### config.mk
export PLATFORM = asap7
export DESIGN_NAME = serial_in_shift_register_flat
export DESIGN_NICKNAME = d
export VERILOG_FILES = /design/src/rtl/serial_in_shift_register_pkg.sv /design/src/rtl/serial_in_shift_register_if.sv /design/src/rtl/serial_in_shift_register_bit_counter.sv /design/src/rtl/serial_in_shift_register.sv /design/src/flat_wrapper.sv
export SDC_FILE = /design/constraint.sdc
export NUM_CORES = 1
export LEC_CHECK = 0
export BUFFER_PORTS_ARGS = -buffer_cell BUFx2_ASAP7_75t_R
export CAP_MARGIN = 40
export CELL_PAD_IN_SITES_DETAIL_PLACEMENT = 2
export CELL_PAD_IN_SITES_GLOBAL_PLACEMENT = 2
export CORE_AREA = 2 2 7.1 6.8
export CORNER = BC
export CTS_CLUSTER_SIZE = 12
export DETAILED_ROUTE_END_ITERATION = 8
export DIE_AREA = 0 0 9.1 8.8
export PLACE_DENSITY = 0.76
export SLEW_MARGIN = 10
export SYNTH_ARGS = -nofsm -noshare
export SYNTH_HDL_FRONTEND = slang
export SYNTH_SLANG_ARGS = --single-unit
### constraint.sdc
# times in ps, capacitances in fF
create_clock -name clk -period 370 [get_ports clk]
set_input_delay 18.5 -clock clk [delete_from_list [all_inputs] [get_ports clk]]
set_output_delay 18.5 -clock clk [all_outputs]
set_load 1 [all_outputs]
### src/rtl/serial_in_shift_register_pkg.sv
// mult_pkg: shared multiplier constants, clog2 helper and holding-register state encoding.
package mult_pkg;
  localparam int WIDTH_DEF = 4;
  localparam logic EMPTY = 1'b0;
  localparam logic FULL = 1'b1;
  function automatic int clog2(input int v);
    int r;
    r = 0;
    for (int i = 0; i < 31; i++) r = ((1 << i) < v) ? i + 1 : r;
    return r;
  endfunction
endpackage

### src/rtl/serial_in_shift_register_if.sv
// serial_in_shift_register_if: serial input strobe/data plus parallel word handshake.
interface serial_in_shift_register_if #(parameter int WIDTH = mult_pkg::WIDTH_DEF);
  localparam int CW = mult_pkg::clog2(WIDTH + 1);
  logic shb;
  logic bit_in;
  logic abort;
  logic data_ack;
  logic [WIDTH-1:0] data_out;
  logic data_valid;
  logic [CW-1:0] bit_cnt;
  logic overrun;
  modport master (output shb, bit_in, abort, data_ack, input data_out, data_valid, bit_cnt, overrun);
  modport slave (input shb, bit_in, abort, data_ack, output data_out, data_valid, bit_cnt, overrun);
endinterface

### src/rtl/serial_in_shift_register_bit_counter.sv
// bit_counter: modulo-MOD up-counter with increment, sync clear and terminal flag at MOD-1.
module bit_counter #(
  parameter int MOD = 4,
  parameter int CW = 3
) (
  input  logic clk,
  input  logic rst,
  input  logic inc,
  input  logic clear,
  output logic [CW-1:0] cnt,
  output logic term
);
  logic [CW-1:0] cnt_q, cnt_d;
  assign term = (cnt_q == CW'(MOD - 1));
  assign cnt = cnt_q;
  always_comb cnt_d = clear ? '0 : inc ? (term ? '0 : cnt_q + CW'(1)) : cnt_q;
  always_ff @(posedge clk or posedge rst)
    if (rst) cnt_q <= '0;
    else cnt_q <= cnt_d;
endmodule

### src/rtl/serial_in_shift_register.sv
// serial_in_shift_register: LSB-first serial-to-parallel receiver with double-buffered word output.
// Define SIR_OVERRUN_EN to build the sticky overrun detector; otherwise overrun is tied to 0.
module serial_in_shift_register
  import mult_pkg::*;
#(
  parameter int WIDTH = WIDTH_DEF
) (
  input logic clk,
  input logic clr,
  serial_in_shift_register_if.slave bus
);
  localparam int CW = clog2(WIDTH + 1);
  logic [WIDTH-1:0] shreg_q, shreg_d, data_q, data_d, word;
  logic state_q, state_d;
  logic [CW-1:0] cnt;
  logic term, shift, complete;
  assign shift = bus.shb & ~bus.abort;
  assign complete = shift & term;
  assign word = {bus.bit_in, shreg_q[WIDTH-1:1]};
  bit_counter #(.MOD(WIDTH), .CW(CW)) u_cnt (
    .clk(clk), .rst(clr), .inc(shift), .clear(bus.abort), .cnt(cnt), .term(term)
  );
  always_comb begin
    shreg_d = (bus.abort | complete) ? '0 : shift ? word : shreg_q;
    data_d = complete ? word : data_q;
    state_d = complete ? FULL : (state_q == FULL && bus.data_ack) ? EMPTY : state_q;
  end
  always_ff @(posedge clk or posedge clr)
    if (clr) begin
      shreg_q <= '0;
      data_q <= '0;
      state_q <= EMPTY;
    end else begin
      shreg_q <= shreg_d;
      data_q <= data_d;
      state_q <= state_d;
    end
  assign bus.data_out = data_q;
  assign bus.data_valid = (state_q == FULL);
  assign bus.bit_cnt = cnt;
`ifdef SIR_OVERRUN_EN
  logic overrun_q, overrun_d;
  always_comb overrun_d = overrun_q | (complete & (state_q == FULL) & ~bus.data_ack);
  always_ff @(posedge clk or posedge clr)
    if (clr) overrun_q <= 1'b0;
    else overrun_q <= overrun_d;
  assign bus.overrun = overrun_q;
`else
  assign bus.overrun = 1'b0;
`endif
endmodule

### src/flat_wrapper.sv
// flat-port wrapper written by rule: the top's interface ports become plain ports
module serial_in_shift_register_flat import mult_pkg::*;
#(
  parameter int WIDTH = WIDTH_DEF
)
  (clk, clr, bus_shb, bus_bit_in, bus_abort, bus_data_ack, bus_data_out, bus_data_valid, bus_bit_cnt, bus_overrun);
  serial_in_shift_register_if #(.WIDTH(WIDTH)) bus_i ();
  input logic clk;
  input logic clr;
  input wire logic [$bits(bus_i.shb)-1:0] bus_shb;
  input wire logic [$bits(bus_i.bit_in)-1:0] bus_bit_in;
  input wire logic [$bits(bus_i.abort)-1:0] bus_abort;
  input wire logic [$bits(bus_i.data_ack)-1:0] bus_data_ack;
  output wire logic [$bits(bus_i.data_out)-1:0] bus_data_out;
  output wire logic [$bits(bus_i.data_valid)-1:0] bus_data_valid;
  output wire logic [$bits(bus_i.bit_cnt)-1:0] bus_bit_cnt;
  output wire logic [$bits(bus_i.overrun)-1:0] bus_overrun;
  assign bus_i.shb = bus_shb;
  assign bus_i.bit_in = bus_bit_in;
  assign bus_i.abort = bus_abort;
  assign bus_i.data_ack = bus_data_ack;
  assign bus_data_out = bus_i.data_out;
  assign bus_data_valid = bus_i.data_valid;
  assign bus_bit_cnt = bus_i.bit_cnt;
  assign bus_overrun = bus_i.overrun;
  serial_in_shift_register #(.WIDTH(WIDTH)) u_core (.clk(clk), .clr(clr), .bus(bus_i));
endmodule
==> results of run 1 <==
cell usage in the layout (no fill, tap or decap), drive strengths merged, types with 2 or more instances in the layout:
cell,n
AND3,2
AND5,4
AOI21,4
BUF,18
DFFASRHQN,11
INV,12
OAI22,3
TIEHI,11
synth_stat cells (all sizes together):
| library cell | number |
|---|---|
| AO211 | 1 |
| TIEHI | 1 |
| INV | 12 |
| OR2 | 1 |
| OAI21 | 1 |
| AND5 | 4 |
| AOI21 | 4 |
| NAND2 | 1 |
| NOR2 | 1 |
| TIELO | 1 |
| AND3 | 2 |
| XNOR2 | 1 |
| OR5 | 1 |
| BUF | 3 |
| DFFASRHQN | 11 |
| OAI22 | 3 |
| AND2 | 1 |
| AO21 | 1 |
report_power, final:
group          internal (mW)  switching [mW]  leakage, nW
Sequential            0.0410         0.00514         1.23
Clock                 0.0143          0.0150        0.174
Combinational         0.0108          0.0108         2.70
Total                 0.0662          0.0309         4.10
final timing paths:
check                                 startpoint                     end  slack [ps]  cells past startpoint
max                          u_core.u_cnt.cnt[2]  u_core.bus.data_out[2]         225                      3
min                                          clr  u_core.bus.data_out[1]           2                      2
max reg2reg                  u_core.u_cnt.cnt[2]  u_core.bus.data_out[2]         225                      3
min reg2reg                u_core.bus.data_valid   u_core.bus.data_valid          39                      1
max in group asynchronous                    clr       u_core.shreg_q[2]         355                      2
min in group clk                      bus_bit_in       u_core.shreg_q[3]           3                      3
registers in the layout, summed over array words and instances (netlist names):
signal and count:
u_core.bus.data_out 4, u_core.bus.data_valid 1, u_core.u_cnt.cnt 3, u_core.shreg_q 3
layer usage:
layer / wire length (µm) / vias up / global-route usage (%) / share of wire (%)
M7: 0 / - / 0 / 0
M6: 0 / 0 / 0 / 0
M5: 6 / 0 / 1.178 / 3.5
M4: 23 / 8 / 2.272 / 13
M3: 83 / 22 / 5.743 / 48
M2: 59 / 285 / 5.183 / 34
M1: - / 201 / - / -
critical path, stage by stage (launching register included):
cell         delay (ps)
DFFASRHQNx1          57
INVx2                11
OR5x1                49
AOI21x1              13
cell families after synthesis:
group,synth area share (%)
flops,53.46
other cells,1.121
buf+inv,11.96
simple gates,14.21
xor+xnor,2.056
compound gates,17.20
what timing repair did:
action                    CTS  global route
hold endpoints to repair    1             0
hold buffers                1             0
setup buffers               0             0
layout make-up:
class	instances	area [µm²]	area share, %
multi-input cells	22	2.610	25.64
flip-flops and latches	11	4.170	40.97
repair buffers	14	1.021	10.03
tie cells	12	0.5249	5.158
well taps	34	0.9914	9.742
inverters	12	0.5686	5.587
clock buffers	4	0.2916	2.865
through the flow:
step,hold WS [ps],instances
after floorplan,14.07,60
after global placement,26.86,104
after detailed placement,26.82,104
after CTS,1.737,109
after global routing,1.482,109
final,1.784,109
==> results.ini, run 1 <==
[status]
outcome=finished, final reports clean

[sta]
timing.setup.tns_ps=0
fmax_mhz=6876
timing.slew.headroom_pct=78.33
min_period_ps=145.4
clock_skew_ps=1.589
final_max_slew_viol_count=0
report.final.setup_viol=0
worst_pin_slew_ps=69.35
post-route-period-util_pct=39.31
grt_setup_unrepaired=false
fin_ws_ps=224.6
hold_violations=0

[yosys]
netlist_instances=50
number_of_library_cell_types_mapped_by_synthesis=21
synth.top_cell.area_share_pct=53.46
synth_top_cells_by_area=DFFASRHQNx1 (53%), AND5x1 (6.0%), AOI21x1 (6.0%)
synth_seq_area_share_pct=53.46
syn-mean-instance-area_um2=0.1560
yosysTopAreaCell=DFFASRHQNx1
synth.yosys.warnings=1
post_synthesis_cell_area_um2=7.800
ys_seq_elements=11

[routing]
wl_um=173
post-route-drc-count=0
postRouteAntennaNets=0
route.vias.total=516
vias_per_cell=4.734
drtPass1Iterations=2
drt_iter0_drc=5
wl_per_cell_um=1.587

[final_layout]
antenna_cells=0
fin_util_pct=44.15
fillCellCount=147
finalNetCount=82
stdcell_area_um2=10.18
syn_to_final_growth_pct=30.47
layout-drive-gt1-share_pct=32.00

[worst_setup_path]
cp.required_ps=386
worst-path-max-fanout=6
cp-start-kind=flip-flop
critical_path.endpoint_type=flip-flop
path_class=reg -> reg
critical_path_arrival_ps=161

[global_route]
grt_pass1_wl_um=279
vias_in_the_first_global_route=554
grt.overflow.total=0
grt_start_max_net_pins=12
track_usage_pct=2.926

[clock_tree]
number_of_buffers_created_by_cts=3
clock_latency_ps=29
cts.root.buffer_cell=BUFx2
quantity_of_gates_resized_following_cts=0
clock_transition_at_path_regs_ps=15
cts_tree=done
clock_path_buffers=2
cts_htree_levels=1
clock_sink_count=11

[run]
cap_viol_max_count=0

[power_and_ir_drop]
worst_vdd_drop_mv=2.341
p_total_uw=97.15
power_density_mw_per_mm2=9546
leakagePower_nw=4.104

[floorplanning]
chip_height_um=8.800
start_util_pct=33.84
coreArea_um2=23.05
dieArea_um2=80.08
design.portCount=15
dieWidth_um=9.100
row_count=17

[min_path]
path_class_of_the_lowest_slack_min_delay_path=in -> async

[placement]
place.detailed.hpwl_um=145.9
post-place-ws_ps=228.0
place_area_um2=9.812
place_congestion=0.4780
port_buffers=13

No activity file was read; power rests on OpenSTA's default activity.
==> run 2: changes to the inputs <==
--- a/config.mk
+++ b/config.mk
@@ -9,12 +9,12 @@
 export CAP_MARGIN = 40
 export CELL_PAD_IN_SITES_DETAIL_PLACEMENT = 2
 export CELL_PAD_IN_SITES_GLOBAL_PLACEMENT = 2
-export CORE_AREA = 2 2 7.1 6.8
+export CORE_AREA = 2 2 7.5 7.2
 export CORNER = BC
 export CTS_CLUSTER_SIZE = 12
 export DETAILED_ROUTE_END_ITERATION = 8
-export DIE_AREA = 0 0 9.1 8.8
-export PLACE_DENSITY = 0.76
+export DIE_AREA = 0 0 9.5 9.2
+export PLACE_DENSITY = 0.7
 export SLEW_MARGIN = 10
 export SYNTH_ARGS = -nofsm -noshare
 export SYNTH_HDL_FRONTEND = slang
==> constraint.sdc (replaced) <==
# times in ps, capacitances in fF
create_clock -name clk -period 130 [get_ports clk]
set_input_delay 6.5 -clock clk [delete_from_list [all_inputs] [get_ports clk]]
set_output_delay 6.5 -clock clk [all_outputs]
set_load 1 [all_outputs]
==> run 2 against run 1 <==
Largest power group unchanged. Fmax is 15% higher. Worst setup slack lost 220 ps. Flip-flop and latch count unchanged. Clock skew increased by 0.62 ps. Largest cell class unchanged. Global-route usage shrank 0.36 points. Clock power grew to 2.8 times the previous value.
==> results.ini, run 2 (synthesis gave the netlist of run 1 again) <==
[worst_setup_path]
critical_path_arrival_ps=142  ; -19 ps
worst-path-max-fanout=5  ; -1
path_class=reg -> reg
cp-start-kind=flip-flop
critical_path.endpoint_type=flip-flop
r2r.worst_path.cells=3  ; unchanged
cp.required_ps=145  ; -241 ps

[floorplanning]
start_util_pct=29.72  ; -4.1 points
design.portCount=15  ; unchanged
dieArea_um2=87.40  ; +9.1%
chip_height_um=9.200  ; +4.5%
row_count=18  ; +1
dieWidth_um=9.500  ; +4.4%
coreArea_um2=26.24  ; +14%

[sta]
hold-worst-slack_ps=0.7958  ; -0.9881 ps
report.final.setup_viol=0  ; unchanged
clock_skew_ps=2.207  ; +0.6186 ps
timing.slew.headroom_pct=78.76  ; +0.43 points
fmax_mhz=7888  ; +15%
fin_ws_ps=3.220  ; -221.3 ps
worst_pin_slew_ps=67.96  ; -1.388 ps
final_max_slew_viol_count=0  ; unchanged
hold_violations=0  ; unchanged
timing.setup.tns_ps=0  ; unchanged
min_period_ps=126.8  ; -18.66 ps
post-route-period-util_pct=97.52  ; +58 points
grt_setup_unrepaired=false

[final_layout]
layout-drive-gt1-share_pct=40.96  ; +9.0 points
fin_util_pct=41.61  ; -2.5 points
final_cells=119  ; +9.2%
finalNetCount=90  ; +9.8%
antenna_cells=0  ; unchanged
most_common_library_cell_in_the_layout_ignoring_fill_and_taps=BUFx2
syn_to_final_growth_pct=40.01
fillCellCount=180  ; +22%
largest_register_ff_count=4  ; unchanged
final_cell_mix=BUFx2 (21), DFFASRHQNx1 (11), TIEHIx1 (11)

[global_route]
grt_start_max_net_pins=12  ; unchanged
track_usage_pct=2.564  ; -0.36 points
globalRoutem2Util_pct=4.819  ; -0.36 points
grt_pass1_wl_um=283  ; +1.4%
grt_util_m4_pct=2.297  ; +0.026 points
grtUsagem3_pct=4.693  ; -1.0 points
grt-busiest-layer=M2
grt.overflow.total=0  ; unchanged
vias_in_the_first_global_route=595  ; +7.4%

[placement]
place_congestion=0.5018  ; +5.0%
place.detailed.hpwl_um=144.4  ; -1.0%
placed_cells=110  ; +5.8%
port_buffers=13  ; unchanged
post-place-ws_ps=3.292  ; -224.7 ps

[power_and_ir_drop]
worst_vdd_drop_mv=8.849  ; +280%
clockPowerShare_pct=29.2  ; -1.0 points
power_density_mw_per_mm2=25880  ; +170%
switching_power_uw=88.93  ; +190%
power.sequential.fraction_pct=46.2  ; -1.3 points
combinationalPowerShare_pct=24.5  ; +2.2 points
leakagePower_nw=4.810  ; +17%
power_report.internal_total_uw=193.7  ; +190%
swShare_pct=31.46  ; -0.37 points

[routing]
post-route-drc-count=0  ; unchanged
drtPass1Iterations=2  ; unchanged
route.vias.total=538  ; +4.3%
wl_per_cell_um=1.471  ; -7.3%
wl_um=175  ; +1.2%
vias_per_cell=4.521  ; -4.5%
postRouteAntennaNets=0  ; unchanged
drt_iter0_drc=6  ; +1

[clock_tree]
cts.root.buffer_cell=BUFx2
clock_path_buffers=2  ; unchanged
cts_htree_levels=1  ; unchanged
clock_transition_at_path_regs_ps=16  ; about the same
cts_tree=done
clock_latency_ps=30  ; about the same
number_of_buffers_created_by_cts=3  ; unchanged
clock_sink_count=11  ; unchanged

[min_path]
path_class_of_the_lowest_slack_min_delay_path=in -> reg
hold_depth=4

[run]
cap_viol_max_count=0  ; unchanged

[status]
outcome=finished, final reports clean

## run 2: cell type report
class	count	area, µm²	share of cell area, %
inverters	12	0.5832	5.340
repair buffers	22	1.677	15.35
flip-flops and latches	11	4.170	38.18
tie cells	12	0.5249	4.806
multi-input cells	22	2.624	24.03
clock buffers	4	0.2916	2.670
well taps	36	1.050	9.613
## run 2: repair_timing
item | CTS | global route
gates resized for setup | 0 | 2
endpoints found under the hold margin | 13 | 0
endpoints found under the setup margin | 0 | 4
hold buffers | 4 | 0
setup buffers | 0 | 1
## run 2: metrics by stage
stage	area, µm²	power [mW]
after floorplan	8.238	0.1720
after global placement	10.22	0.1983
after detailed placement	10.22	0.1994
after CTS	10.80	0.2841
after global routing	10.92	0.2941
final	10.92	0.2826
## run 2: critical path, cell delays in order, from the launching register on
cell and delay (ps):
DFFASRHQNx1 46, INVx2 7, OR5x2 47, AOI21x1 12
## run 2: power groups by stage
stage	sequential, mW	combinational [mW]	clock, mW
after global placement	0.134	0.0648	0
after floorplan	0.132	0.0399	0
after global routing	0.132	0.0745	0.0876
after CTS	0.131	0.0684	0.0844
final	0.131	0.0694	0.0827
after detailed placement	0.134	0.0656	0
## run 2: final timing paths
path | slack [ps] | start | to
setup reg to reg | 3 | u_core.u_cnt.cnt[2] | u_core.bus.data_out[1]
hold reg to reg | 39 | u_core.bus.data_valid | u_core.bus.data_valid
hold / removal | 0.8 | bus_bit_in | u_core.shreg_q[3]
min in group asynchronous | 2 | clr | u_core.bus.data_out[3]
max in group asynchronous | 113 | clr | u_core.u_cnt.cnt[1]
setup / recovery | 3 | u_core.u_cnt.cnt[2] | u_core.bus.data_out[1]
## run 2: routing by layer
| layer | share of wire (%) | wire [µm] | up-vias |
|---|---|---|---|
| M1 | - | - | 217 |
| M2 | 38 | 66 | 291 |
| M3 | 46 | 81 | 26 |
| M4 | 13 | 23 | 4 |
| M5 | 1.7 | 3 | 0 |
| M6 | 0 | 0 | 0 |
| M7 | 0 | 0 | - |
==> run 3: changes to the inputs <==
--- a/config.mk
+++ b/config.mk
@@ -14,6 +14,7 @@
 export CTS_CLUSTER_SIZE = 12
 export DETAILED_ROUTE_END_ITERATION = 8
 export DIE_AREA = 0 0 9.5 9.2
+export HOLD_SLACK_MARGIN = 6.0
 export PLACE_DENSITY = 0.7
 export SLEW_MARGIN = 10
 export SYNTH_ARGS = -nofsm -noshare
==> run 3 against run 2 <==
Non-clock buffer count increased by 4. Cell count increased by 3.4%. Global-route usage about the same. Register-to-register slack about the same. Largest power group unchanged.
==> results.ini, run 3 (synthesis gave the netlist of run 1 again) <==
[worst_setup_path]
cpPeakStageDelay_ps=47  ; about the same
r2r-end=u_core.bus.data_out[1]
crit_chain=INVx2 -> OR5x2 -> AOI21x1
reg2reg_from=u_core.u_cnt.cnt[2]
r2r.worst_path.cells=3  ; unchanged
worst_path_max_delay_cell=OR5x2
critical_path.endpoint_type=flip-flop
cp-start-kind=flip-flop
cp.required_ps=145  ; about the same
path_class=reg -> reg
critical_path_arrival_ps=142  ; about the same
worst-path-max-fanout=5  ; unchanged
timing.reg2reg.setup_slack_ps=3  ; about the same

[sta]
final_max_slew_viol_count=0  ; unchanged
report.final.setup_viol=0  ; unchanged
clock_skew_ps=2.226  ; +0.01891 ps
post-route-period-util_pct=97.56  ; about the same
grt_setup_unrepaired=false
timing.slew.headroom_pct=79.03  ; +0.27 points
min_period_ps=126.8  ; +0.05156 ps
fmax_mhz=7884  ; about the same
worst_pin_slew_ps=67.11  ; -0.8521 ps
hold_violations=0  ; unchanged
hold-worst-slack_ps=10.01  ; +9.211 ps

[placement]
port_buffers=13  ; unchanged
place.detailed.hpwl_um=144.4  ; unchanged
place_congestion=0.5018  ; unchanged

[clock_tree]
clock_latency_ps=30  ; about the same
clock_path_buffers=2  ; unchanged
cts_tree=done
cts_htree_levels=1  ; unchanged
number_of_buffers_created_by_cts=3  ; unchanged
clock_sink_count=11  ; unchanged
cts.root.buffer_cell=BUFx2
clock_transition_at_path_regs_ps=16  ; about the same

[routing]
route.vias.total=545  ; +1.3%
drtPass1Iterations=2  ; unchanged
postRouteAntennaNets=0  ; unchanged
route.m3.wl_um=77  ; -4.9%
highest_layer=M5
wl_per_cell_um=1.398  ; -4.9%
route.layer.m2.wl_um=70  ; +6.1%
drt_iter0_drc=8  ; +2
post-route-drc-count=0  ; unchanged
dr_wl_m4_um=21  ; -8.7%
wl_um=172  ; -1.7%
vias_per_cell=4.431  ; -2.0%

[floorplanning]
start_util_pct=29.72  ; unchanged
row_count=18  ; unchanged
design.portCount=15  ; unchanged
chip_height_um=9.200  ; unchanged
coreArea_um2=26.24  ; unchanged
dieArea_um2=87.40  ; unchanged
dieWidth_um=9.500  ; unchanged

[status]
outcome=finished, final reports clean

[global_route]
grt_pass1_wl_um=281  ; -0.71%
vias_in_the_first_global_route=597  ; +0.34%
grt.overflow.total=0  ; unchanged
grt_start_max_net_pins=12  ; unchanged
track_usage_pct=2.525  ; -0.040 points

[power_and_ir_drop]
clockPowerShare_pct=29.0  ; -0.2 points
leakagePower_nw=4.984  ; +3.6%
power.sequential.fraction_pct=45.9  ; -0.3 points
swShare_pct=31.34  ; -0.12 points
switching_power_uw=89.34  ; +0.47%
combinationalPowerShare_pct=25.2  ; +0.7 points
worst_vdd_drop_mv=8.713  ; -1.5%
power_density_mw_per_mm2=25420  ; -1.8%
power_report.internal_total_uw=195.7  ; +1.0%

[min_path]
min_to=u_core.shreg_q[1]
worstHoldStart=bus_shb
path_class_of_the_lowest_slack_min_delay_path=in -> reg
hold_depth=4  ; unchanged

[final_layout]
footprint_of_the_multi_input_gates_um2=2.624  ; unchanged
antenna_cells=0  ; unchanged
fin_util_pct=42.72  ; +1.1 points
area.sequential_um2=4.170  ; unchanged
fillCellCount=184  ; +2.2%
syn_to_final_growth_pct=43.74
largest_register_ff_count=4  ; unchanged
layout-drive-gt1-share_pct=43.68  ; +2.7 points
finalNetCount=94  ; +4.4%
final_cell_mix=BUFx2 (25), DFFASRHQNx1 (11), TIEHIx1 (11)
most_common_library_cell_in_the_layout_ignoring_fill_and_taps=BUFx2

[run]
cap_viol_max_count=0  ; unchanged

-- run 3: cell count changes in the layout (fill, tap and decap cells not counted) --
cell,change
BUFx2,+4
-- run 3: how the worst max path moves through the flow --
stage | from | to | cells after the start
6_report | u_core.u_cnt.cnt[2] | u_core.bus.data_out[1] | 3
5_1_grt | u_core.u_cnt.cnt[2] | u_core.bus.data_out[1] | 3
4_1_cts | u_core.u_cnt.cnt[2] | u_core.bus.data_out[0] | 3
3_5_place_dp | u_core.u_cnt.cnt[2] | u_core.bus.data_out[0] | 3
3_3_place_gp | u_core.u_cnt.cnt[2] | u_core.bus.data_out[3] | 3
2_1_floorplan | u_core.u_cnt.cnt[2] | u_core.bus.data_out[0] | 4
-- run 3: per-stage QoR --
step / setup TNS, ps / setup WS, ps / area (µm²) / std cells / power (mW)
CTS: 0 / 0.1315 / 11.10 / 122 / 0.2867
global placement: 0 / 4.450 / 10.22 / 110 / 0.1983
floorplan: -16.55 / -3.848 / 8.238 / 60 / 0.1720
global route: 0 / 0.7821 / 11.21 / 123 / 0.2962
detailed placement: 0 / 3.292 / 10.22 / 110 / 0.1994
finish: 0 / 3.168 / 11.21 / 123 / 0.2851
-- run 3: layout make-up --
type / instances / share of cell area (%)
tap: 36 / 9.363
multi-input combinational: 22 / 23.41
inverter: 12 / 5.202
clock buffer: 4 / 2.601
timing repair buffer: 26 / 17.56
sequential: 11 / 37.19
tie: 12 / 4.681
-- run 3: routing by layer --
layer / vias up / global-route usage (%)
M1: 225 / -
M2: 293 / 4.944
M3: 23 / 4.591
M4: 4 / 2.157
M5: 0 / 0.7791
M6: 0 / 0
M7: - / 0
-- run 3: worst max-delay path: cells and delay by family, from the launching register on --
kind | cells | cell delay [ps]
simple gates | 1 | 47
flops | 1 | 46
compound gates | 1 | 12
buf+inv | 1 | 7
-- run 3: power groups by stage --
stage	combinational, mW	sequential, mW	clock, mW
after global routing	0.0765	0.132	0.0878
after detailed placement	0.0656	0.134	0
after CTS	0.0710	0.131	0.0844
final	0.0717	0.131	0.0826
after floorplan	0.0399	0.132	0
after global placement	0.0648	0.134	0
-- run 3: repair_timing --
item | CTS | global route
hold endpoints to repair | 17 | 0
hold buffers | 8 | 0
endpoints found under the setup margin | 0 | 4
setup buffers | 0 | 1
gates resized for setup | 0 | 2
